$ cat src/rtl/axis_pcie_tlp_log_pkg.sv
// Record format and TLP header field offsets for the PCIe TLP log capture path.
// Optional macro AXIS_PCIE_TLP_LOG_PAYLOAD_EN adds payload_dw0 to the record.
package axis_pcie_tlp_log_pkg;

  localparam int TLP_LOG_BEATS_W = 12;
  localparam int TLP_LOG_TS_W    = 64;

  // Bit offsets of header fields within the SOP beat of tap_tdata
  localparam int HDR_LEN_LSB      = 0;
  localparam int HDR_LEN_W        = 10;
  localparam int HDR_FMT_TYPE_LSB = 24;
  localparam int HDR_TAG_LSB      = 40;
  localparam int HDR_REQ_ID_LSB   = 48;
  localparam int HDR_DW2_LSB      = 64;
  localparam int HDR_DW3_LSB      = 96;
  localparam int HDR_PLD_3DW_LSB  = 96;
  localparam int HDR_PLD_4DW_LSB  = 128;

  typedef enum logic {
    TLP_LOG_KIND_TLP  = 1'b0,
    TLP_LOG_KIND_DROP = 1'b1
  } tlp_log_kind_e;

  typedef struct packed {
    tlp_log_kind_e               kind;
    logic [TLP_LOG_TS_W-1:0]     ts;
    logic [7:0]                  fmt_type;
    logic [HDR_LEN_W-1:0]        len_dw;
    logic [15:0]                 req_id;
    logic [7:0]                  tag;
    logic [63:0]                 addr;
    logic [TLP_LOG_BEATS_W-1:0]  beats;
`ifdef AXIS_PCIE_TLP_LOG_PAYLOAD_EN
    logic [31:0]                 payload_dw0;
`endif
  } tlp_log_rec_t;

  // fmt[0] (fmt_type[5]) selects the 4DW header with a 64-bit address
  function automatic logic [63:0] tlp_addr(input logic [7:0] fmt_type,
                                           input logic [31:0] dw2,
                                           input logic [31:0] dw3);
    return fmt_type[5] ? {dw2, dw3} : {32'h0, dw2[31:2], 2'b00};
  endfunction

endpackage

$ cat src/rtl/axis_pcie_tlp_log_fifo.sv
// Show-ahead FIFO for log records; dout reads as zero while empty.
module axis_pcie_tlp_log_fifo #(
  parameter type T     = logic [7:0],
  parameter int  DEPTH = 16
) (
  input  logic clk,
  input  logic rst_n,
  input  logic push,
  input  T     din,
  output logic full,
  input  logic pop,
  output T     dout,
  output logic empty
);

  localparam int AW = (DEPTH > 1) ? $clog2(DEPTH) : 1;

  T               mem [DEPTH];
  logic [AW-1:0]  wr_ptr_reg;
  logic [AW-1:0]  rd_ptr_reg;
  logic [AW:0]    count_reg;
  logic           do_push;
  logic           do_pop;

  assign empty   = (count_reg == '0);
  assign full    = (count_reg == (AW+1)'(DEPTH));
  assign do_pop  = pop & ~empty;
  // A push into a full FIFO only lands when a pop frees the slot this cycle
  assign do_push = push & (~full | do_pop);
  assign dout    = empty ? '0 : mem[rd_ptr_reg];

  always_ff @(posedge clk) begin
    if (do_push) mem[wr_ptr_reg] <= din;
  end

  always_ff @(posedge clk or negedge rst_n) begin
    if (!rst_n) begin
      wr_ptr_reg <= '0;
      rd_ptr_reg <= '0;
      count_reg  <= '0;
    end else begin
      if (do_push) wr_ptr_reg <= wr_ptr_reg + AW'(1);
      if (do_pop)  rd_ptr_reg <= rd_ptr_reg + AW'(1);
      case ({do_push, do_pop})
        2'b10:   count_reg <= count_reg + (AW+1)'(1);
        2'b01:   count_reg <= count_reg - (AW+1)'(1);
        default: count_reg <= count_reg;
      endcase
    end
  end

endmodule

$ cat src/rtl/axis_pcie_tlp_log_capture.sv
// Passive AXI-S PCIe TLP tap: decodes headers, timestamps and queues log records.
// Optional macro AXIS_PCIE_TLP_LOG_PAYLOAD_EN captures the first payload DW.
module axis_pcie_tlp_log_capture
  import axis_pcie_tlp_log_pkg::*;
#(
  parameter int TDATA_W    = 256,
  parameter int FIFO_DEPTH = 16,
  parameter int TS_W       = 64
) (
  input  logic                              clk,
  input  logic                              SoftReset_n,
  input  logic                              capture_en,
  input  logic                              tap_tvalid,
  input  logic                              tap_tready,
  input  logic                              tap_tlast,
  input  logic [TDATA_W-1:0]                tap_tdata,
  output logic                              rec_valid,
  input  logic                              rec_ready,
  output logic [$bits(tlp_log_rec_t)-1:0]   rec_data,
  output logic [15:0]                       drop_cnt,
  output logic                              in_pkt
);

  typedef enum logic {ST_IDLE, ST_IN_PKT} state_e;

  state_e                      state_reg, state_next;
  logic                        skip_reg, skip_next;
  tlp_log_rec_t                cur_reg, cur_next;
  tlp_log_rec_t                sop_rec, tlp_rec, drop_rec, fifo_din, fifo_dout;
  logic [TS_W-1:0]             ts_reg;
  logic [TLP_LOG_TS_W-1:0]     ts_now;
  logic [TLP_LOG_BEATS_W-1:0]  beats_inc;
  logic [TLP_LOG_BEATS_W-1:0]  pend_drops_reg;
  logic                        drop_pend_reg;
  logic [15:0]                 drop_cnt_reg;
  logic [159:0]                hdr;
  logic                        beat, tlp_push, sum_push, tlp_drop, fifo_push, pop;
  logic                        fifo_full, fifo_empty;

  assign beat   = tap_tvalid & tap_tready;
  assign ts_now = TLP_LOG_TS_W'(ts_reg);

  // Narrow taps are zero-extended so the 4DW payload slice is always in range
  generate
    if (TDATA_W >= 160) begin : g_hdr_full
      assign hdr = tap_tdata[159:0];
    end else begin : g_hdr_pad
      assign hdr = {{(160-TDATA_W){1'b0}}, tap_tdata};
    end
  endgenerate

  always_ff @(posedge clk or negedge SoftReset_n) begin
    if (!SoftReset_n) ts_reg <= '0;
    else              ts_reg <= ts_reg + TS_W'(1);
  end

  always_comb begin
    sop_rec          = '0;
    sop_rec.kind     = TLP_LOG_KIND_TLP;
    sop_rec.ts       = ts_now;
    sop_rec.fmt_type = hdr[HDR_FMT_TYPE_LSB +: 8];
    sop_rec.len_dw   = hdr[HDR_LEN_LSB +: HDR_LEN_W];
    sop_rec.req_id   = hdr[HDR_REQ_ID_LSB +: 16];
    sop_rec.tag      = hdr[HDR_TAG_LSB +: 8];
    sop_rec.addr     = tlp_addr(hdr[HDR_FMT_TYPE_LSB +: 8],
                                hdr[HDR_DW2_LSB +: 32], hdr[HDR_DW3_LSB +: 32]);
    sop_rec.beats    = TLP_LOG_BEATS_W'(1);
`ifdef AXIS_PCIE_TLP_LOG_PAYLOAD_EN
    if (hdr[HDR_FMT_TYPE_LSB + 6])
      sop_rec.payload_dw0 = hdr[HDR_FMT_TYPE_LSB + 5] ? hdr[HDR_PLD_4DW_LSB +: 32]
                                                      : hdr[HDR_PLD_3DW_LSB +: 32];
`endif
  end

  assign beats_inc = (cur_reg.beats == '1) ? cur_reg.beats
                                           : cur_reg.beats + TLP_LOG_BEATS_W'(1);

  always_comb begin
    state_next = state_reg;
    skip_next  = skip_reg;
    cur_next   = cur_reg;
    tlp_push   = 1'b0;
    tlp_rec    = cur_reg;
    case (state_reg)
      ST_IDLE: begin
        if (beat) begin
          if (capture_en) begin
            if (tap_tlast) begin
              tlp_push = 1'b1;
              tlp_rec  = sop_rec;
            end else begin
              state_next = ST_IN_PKT;
              skip_next  = 1'b0;
              cur_next   = sop_rec;
            end
          end else if (!tap_tlast) begin
            // A skipped single-beat packet is already over; stay idle
            state_next = ST_IN_PKT;
            skip_next  = 1'b1;
          end
        end
      end
      ST_IN_PKT: begin
        if (beat) begin
          cur_next.beats = beats_inc;
          tlp_rec.beats  = beats_inc;
          if (tap_tlast) begin
            state_next = ST_IDLE;
            tlp_push   = ~skip_reg;
          end
        end
      end
      default: state_next = ST_IDLE;
    endcase
  end

  always_ff @(posedge clk or negedge SoftReset_n) begin
    if (!SoftReset_n) begin
      state_reg <= ST_IDLE;
      skip_reg  <= 1'b0;
      cur_reg   <= '0;
    end else begin
      state_reg <= state_next;
      skip_reg  <= skip_next;
      cur_reg   <= cur_next;
    end
  end

  assign pop      = rec_valid & rec_ready;
  assign tlp_drop = tlp_push & fifo_full & ~pop;
  // Summary waits for a free slot and yields to any TLP record
  assign sum_push = drop_pend_reg & ~fifo_full & ~tlp_push;

  always_comb begin
    drop_rec       = '0;
    drop_rec.kind  = TLP_LOG_KIND_DROP;
    drop_rec.ts    = ts_now;
    drop_rec.beats = pend_drops_reg;
  end

  assign fifo_push = tlp_push | sum_push;
  assign fifo_din  = tlp_push ? tlp_rec : drop_rec;

  always_ff @(posedge clk or negedge SoftReset_n) begin
    if (!SoftReset_n) begin
      drop_cnt_reg   <= '0;
      pend_drops_reg <= '0;
      drop_pend_reg  <= 1'b0;
    end else if (tlp_drop) begin
      if (drop_cnt_reg != 16'hFFFF) drop_cnt_reg <= drop_cnt_reg + 16'd1;
      if (pend_drops_reg != '1)     pend_drops_reg <= pend_drops_reg + TLP_LOG_BEATS_W'(1);
      drop_pend_reg <= 1'b1;
    end else if (sum_push) begin
      pend_drops_reg <= '0;
      drop_pend_reg  <= 1'b0;
    end
  end

  axis_pcie_tlp_log_fifo #(
    .T     (tlp_log_rec_t),
    .DEPTH (FIFO_DEPTH)
  ) u_fifo (
    .clk   (clk),
    .rst_n (SoftReset_n),
    .push  (fifo_push),
    .din   (fifo_din),
    .full  (fifo_full),
    .pop   (pop),
    .dout  (fifo_dout),
    .empty (fifo_empty)
  );

  assign rec_valid = ~fifo_empty;
  assign rec_data  = fifo_dout;
  assign drop_cnt  = drop_cnt_reg;
  assign in_pkt    = (state_reg == ST_IN_PKT);

endmodule

$ cat config.mk
export PLATFORM = ihp-sg13g2
export DESIGN_NAME = axis_pcie_tlp_log_capture
export DESIGN_NICKNAME = d
export VERILOG_FILES = /design/src/rtl/axis_pcie_tlp_log_pkg.sv /design/src/rtl/axis_pcie_tlp_log_fifo.sv /design/src/rtl/axis_pcie_tlp_log_capture.sv
export SDC_FILE = /design/constraint.sdc
export NUM_CORES = 2
export LEC_CHECK = 0
export ABC_AREA = 1
export BUFFER_PORTS_ARGS = -buffer_cell sg13g2_buf_2
export CORE_MARGIN = 22
export CORE_UTILIZATION = 25
export CTS_CLUSTER_SIZE = 4
export DETAILED_ROUTE_END_ITERATION = 16
export GPL_ROUTABILITY_DRIVEN = 1
export PLACE_DENSITY = 0.5
export REMOVE_ABC_BUFFERS = 1
export SLEW_MARGIN = 25
export SYNTH_ARGS = -nofsm -noshare
export SYNTH_HDL_FRONTEND = slang
export SYNTH_SLANG_ARGS = --single-unit
$ cat constraint.sdc
create_clock -name clk -period 3.85 [get_ports clk]
set_clock_uncertainty 0.1 [all_clocks]
set_input_delay 0.1925 -clock clk [delete_from_list [all_inputs] [get_ports clk]]
set_output_delay 0.1925 -clock clk [all_outputs]
set_load 0.03 [all_outputs]
==> flow_summary.json <==
{
  "drive_above_1_share": 0.0869,
  "root_buffer": "buf_16",
  "synth_xor_xnor_area_share": 0.00378,
  "cp-start-kind": "input pin",
  "p_leak_nw": 49200,
  "drt_pass1_iterations": 5,
  "drt_first_iter_violations": 5132,
  "nFillCells": 71300,
  "antenna_found_initial": 27,
  "largest_reg_flops": 2928,
  "wl_per_cell_um": 33.4,
  "die_w_mm": 1.10,
  "cts_sinks": 3218,
  "seq_area_um2": 158000,
  "syn_to_final_growth_pct": 28.2,
  "viasPerCell": 5.76,
  "crit_family": "buffers and inverters",
  "pwr_density_cell_nw_per_um2": 380,
  "seq_area_frac_synth": 0.570,
  "dp_hpwl_mm": 529,
  "htree_levels": 7,
  "synth_comb_area_leader": "simple AND/OR/NAND/NOR gates",
  "rows": 278,
  "cp.required_ns": 4.19,
  "worst_r2r_endpoint": "u_fifo.mem[0][89]",
  "synth-seq-cells": 3218,
  "rsz0062_at_grt": "no",
  "finalHoldViolations": 0,
  "drc": 0,
  "multiInputGateArea_um2": 99300,
  "io_pins": 464,
  "r2r-start": "in_pkt",
  "tightest_slew_ns": 0.807,
  "grt-ovfl-total": 0,
  "cts_tree": "done",
  "fin_tns_setup_ns": 0,
  "num_vias": 121000,
  "fin_crit_ns": 3.66,
  "crit_type": "in -> reg",
  "core_um2": 1100000,
  "place_congestion": 0.483,
  "layout_common_cells": "dfrbpq_1 (3,215), tiehi (2,928), nand2_1 (2,130), buf_1 (1,994), o21ai_1 (1,916)",
  "maxCapViolations": 0,
  "instances_no_fill": 21000,
  "cts_made_buffers": 1002,
  "final_common_cell": "dfrbpq_1",
  "start_util": 0.250,
  "critPathBufInv": 10,
  "peakVddDrop_mv": 19.2,
  "fp.dieH_mm": 1.10,
  "period_share": 0.952,
  "setup-violations-final": 0,
  "ant_nets": 0,
  "grt_max_degree": 17,
  "clockBufferDepth": 5,
  "outcome": "complete, but fails checks",
  "cp.arrival_ns": 4.01,
  "synth_warnings": 1,
  "violations": "fanout limit",
  "max_stage_delay_ns": 0.51,
  "hold-path-endpoint": "ts_now[63]",
  "cp-end-kind": "flop",
  "nWellTaps": 0,
  "synth_compound_area_frac": 0.132,
  "dp.cells": 19700,
  "nets": 21200,
  "io_buffers": 313,
  "synth-simple-area-share": 0.159,
  "max_freq_mhz": 273,
  "crit_chain": "dlygate4sd3_1, buf_2, dlygate4sd3_1, nand2_2, dlygate4sd3_1, nor2b_2, nand2_1, inv_4, nor2_2, nand2_2, nand2_1, inv_4, nand2_1, nor2_2, nand2_1, buf_4, buf_1, buf_2, buf_1, o21ai_1",
  "synth.distinct_cells": 34,
  "min_from": "ts_now[63]",
  "drv_slew": 0,
  "crit_top_cell": "nand2_1",
  "clk_pin_slew_worst_paths_ns": 0.02,
  "synth_area_um2": 277000,
  "drv_fanout": 4,
  "grt_pass1_vias": 126000,
  "syn_avg_cell_area_um2": 17.6,
  "insertion_delay_ns": 0.60,
  "crit_slowest_cell": "dlygate4sd3_1",
  "die_area_um2": 1200000,
  "hp-class": "reg -> reg",
  "grt_first_pass_wirelength_mm": 1010,
  "track_usage": 0.0733,
  "r2r_cells": 16,
  "holdPathStages": 1,
  "path_max_fanout": 8,
  "relSlewSlack": 0.678,
  "drt_wl_total_mm": 701,
  "synth.area.mux_share": 0.0642,
  "regToRegSetupSlack_ns": 0.96,
  "synth_ff_type": "dfrbpq_1",
  "netlist_instances": 15700
}
==> per-layer routing <==
| layer | routed length, µm | vias to the layer above | GRT usage | part of all wire |
|---|---|---|---|---|
| Metal3 | 332000 | 1404 | 0.129 | 0.47 |
| Metal2 | 356000 | 55900 | 0.166 | 0.51 |
| Metal4 | 12000 | 16 | 0.00102 | 0.017 |
| Metal1 | - | 63500 | - | - |
| Metal5 | 149 | - | 0 | 0.00021 |
==> area by class of cell <==
| type | instances | share of cell area |
|---|---|---|
| sequential | 3218 | 0.445 |
| multi-input combinational | 10400 | 0.280 |
| clock buffer | 1039 | 0.133 |
| timing repair buffer | 2941 | 0.0741 |
| tie | 2928 | 0.0600 |
| inverter | 499 | 0.00779 |
| antenna | 4 | 0.0000614 |
| clock inverter | 1 | 0.0000205 |
==> through the flow <==
| step | total power (W) | cell area [µm²] | util | worst slack, ns | hold WS, ns |
|---|---|---|---|---|---|
| after floorplan | 0.0730 | 281000 | - | -35.65 | 0.160 |
| after global placement | 0.0815 | 303000 | 0.274 | 0.464 | 0.171 |
| after global routing | 0.140 | 354000 | 0.321 | 0.00674 | 0.00448 |
| after CTS | 0.136 | 354000 | 0.321 | 0.00961 | 0.00250 |
| final | 0.135 | 354000 | 0.321 | 0.187 | 0.178 |
| after detailed placement | 0.0816 | 303000 | 0.274 | 0.455 | 0.175 |
==> power by group <==
group | internal [W] | switching (W) | total [W]
Sequential | 0.0528 | 0.00161 | 0.0544
Combinational | 0.00873 | 0.0178 | 0.0265
Clock | 0.0391 | 0.0146 | 0.0537
Total | 0.101 | 0.0339 | 0.135
==> cell usage after synthesis (21+ instances only) <==
library cell     n  area (µm²)
buf_4          393        5700
nand3b_1        21         267
nand3_1       1524       13800
buf_1          968        7030
mux2_1         979       17800
a22oi_1        386        4190
buf_8          101        2380
buf_2          193        1750
o21ai_1       1916       17400
xnor2_1         66         958
inv_1          486        2650
nor3_1          24         218
nand2b_1       861        7810
a21oi_1       1604       14600
nor2_1         724        5250
dfrbpq_1      3218      158000
nand2_1       2130       15500
==> worst max-delay path by stage <==
stage          depth (start not counted)  slack, ns            startpoint                 end
2_1_floorplan                          6     -35.65  u_fifo.rd_ptr_reg[0]       rec_data[137]
3_3_place_gp                          18       0.46            tap_tready  u_fifo.mem[9][141]
3_5_place_dp                          18       0.45            tap_tready  u_fifo.mem[10][98]
4_1_cts                               14       0.01  u_fifo.rd_ptr_reg[0]       rec_data[133]
5_1_grt                               14      0.007  u_fifo.rd_ptr_reg[0]        rec_data[38]
6_report                              20       0.19            tap_tvalid   u_fifo.mem[0][89]
==> cells by family (layout without fill, tap and decap cells) <==
kind of cell / Yosys count / in the layout
xor gates and xnor gates: 72 / 72
AOI/OAI and AO/OA: 3939 / 3939
DFF: 3218 / 3218
other: 1 / 2932
and+or+nand+nor: 5374 / 5374
buffers and inverters: 2154 / 4480
muxes: 979 / 979
==> timing repair <==
action / 4_1_cts / 5_1_grt
pin swaps: 0 / 0
setup buffers: 0 / 0
hold buffers: 235 / 6
endpoints found under the hold margin: 904 / 5
gates resized for setup: 13 / 42
setup endpoints to repair: 111 / 117
Note: power is estimated with default switching activity, not from simulation.
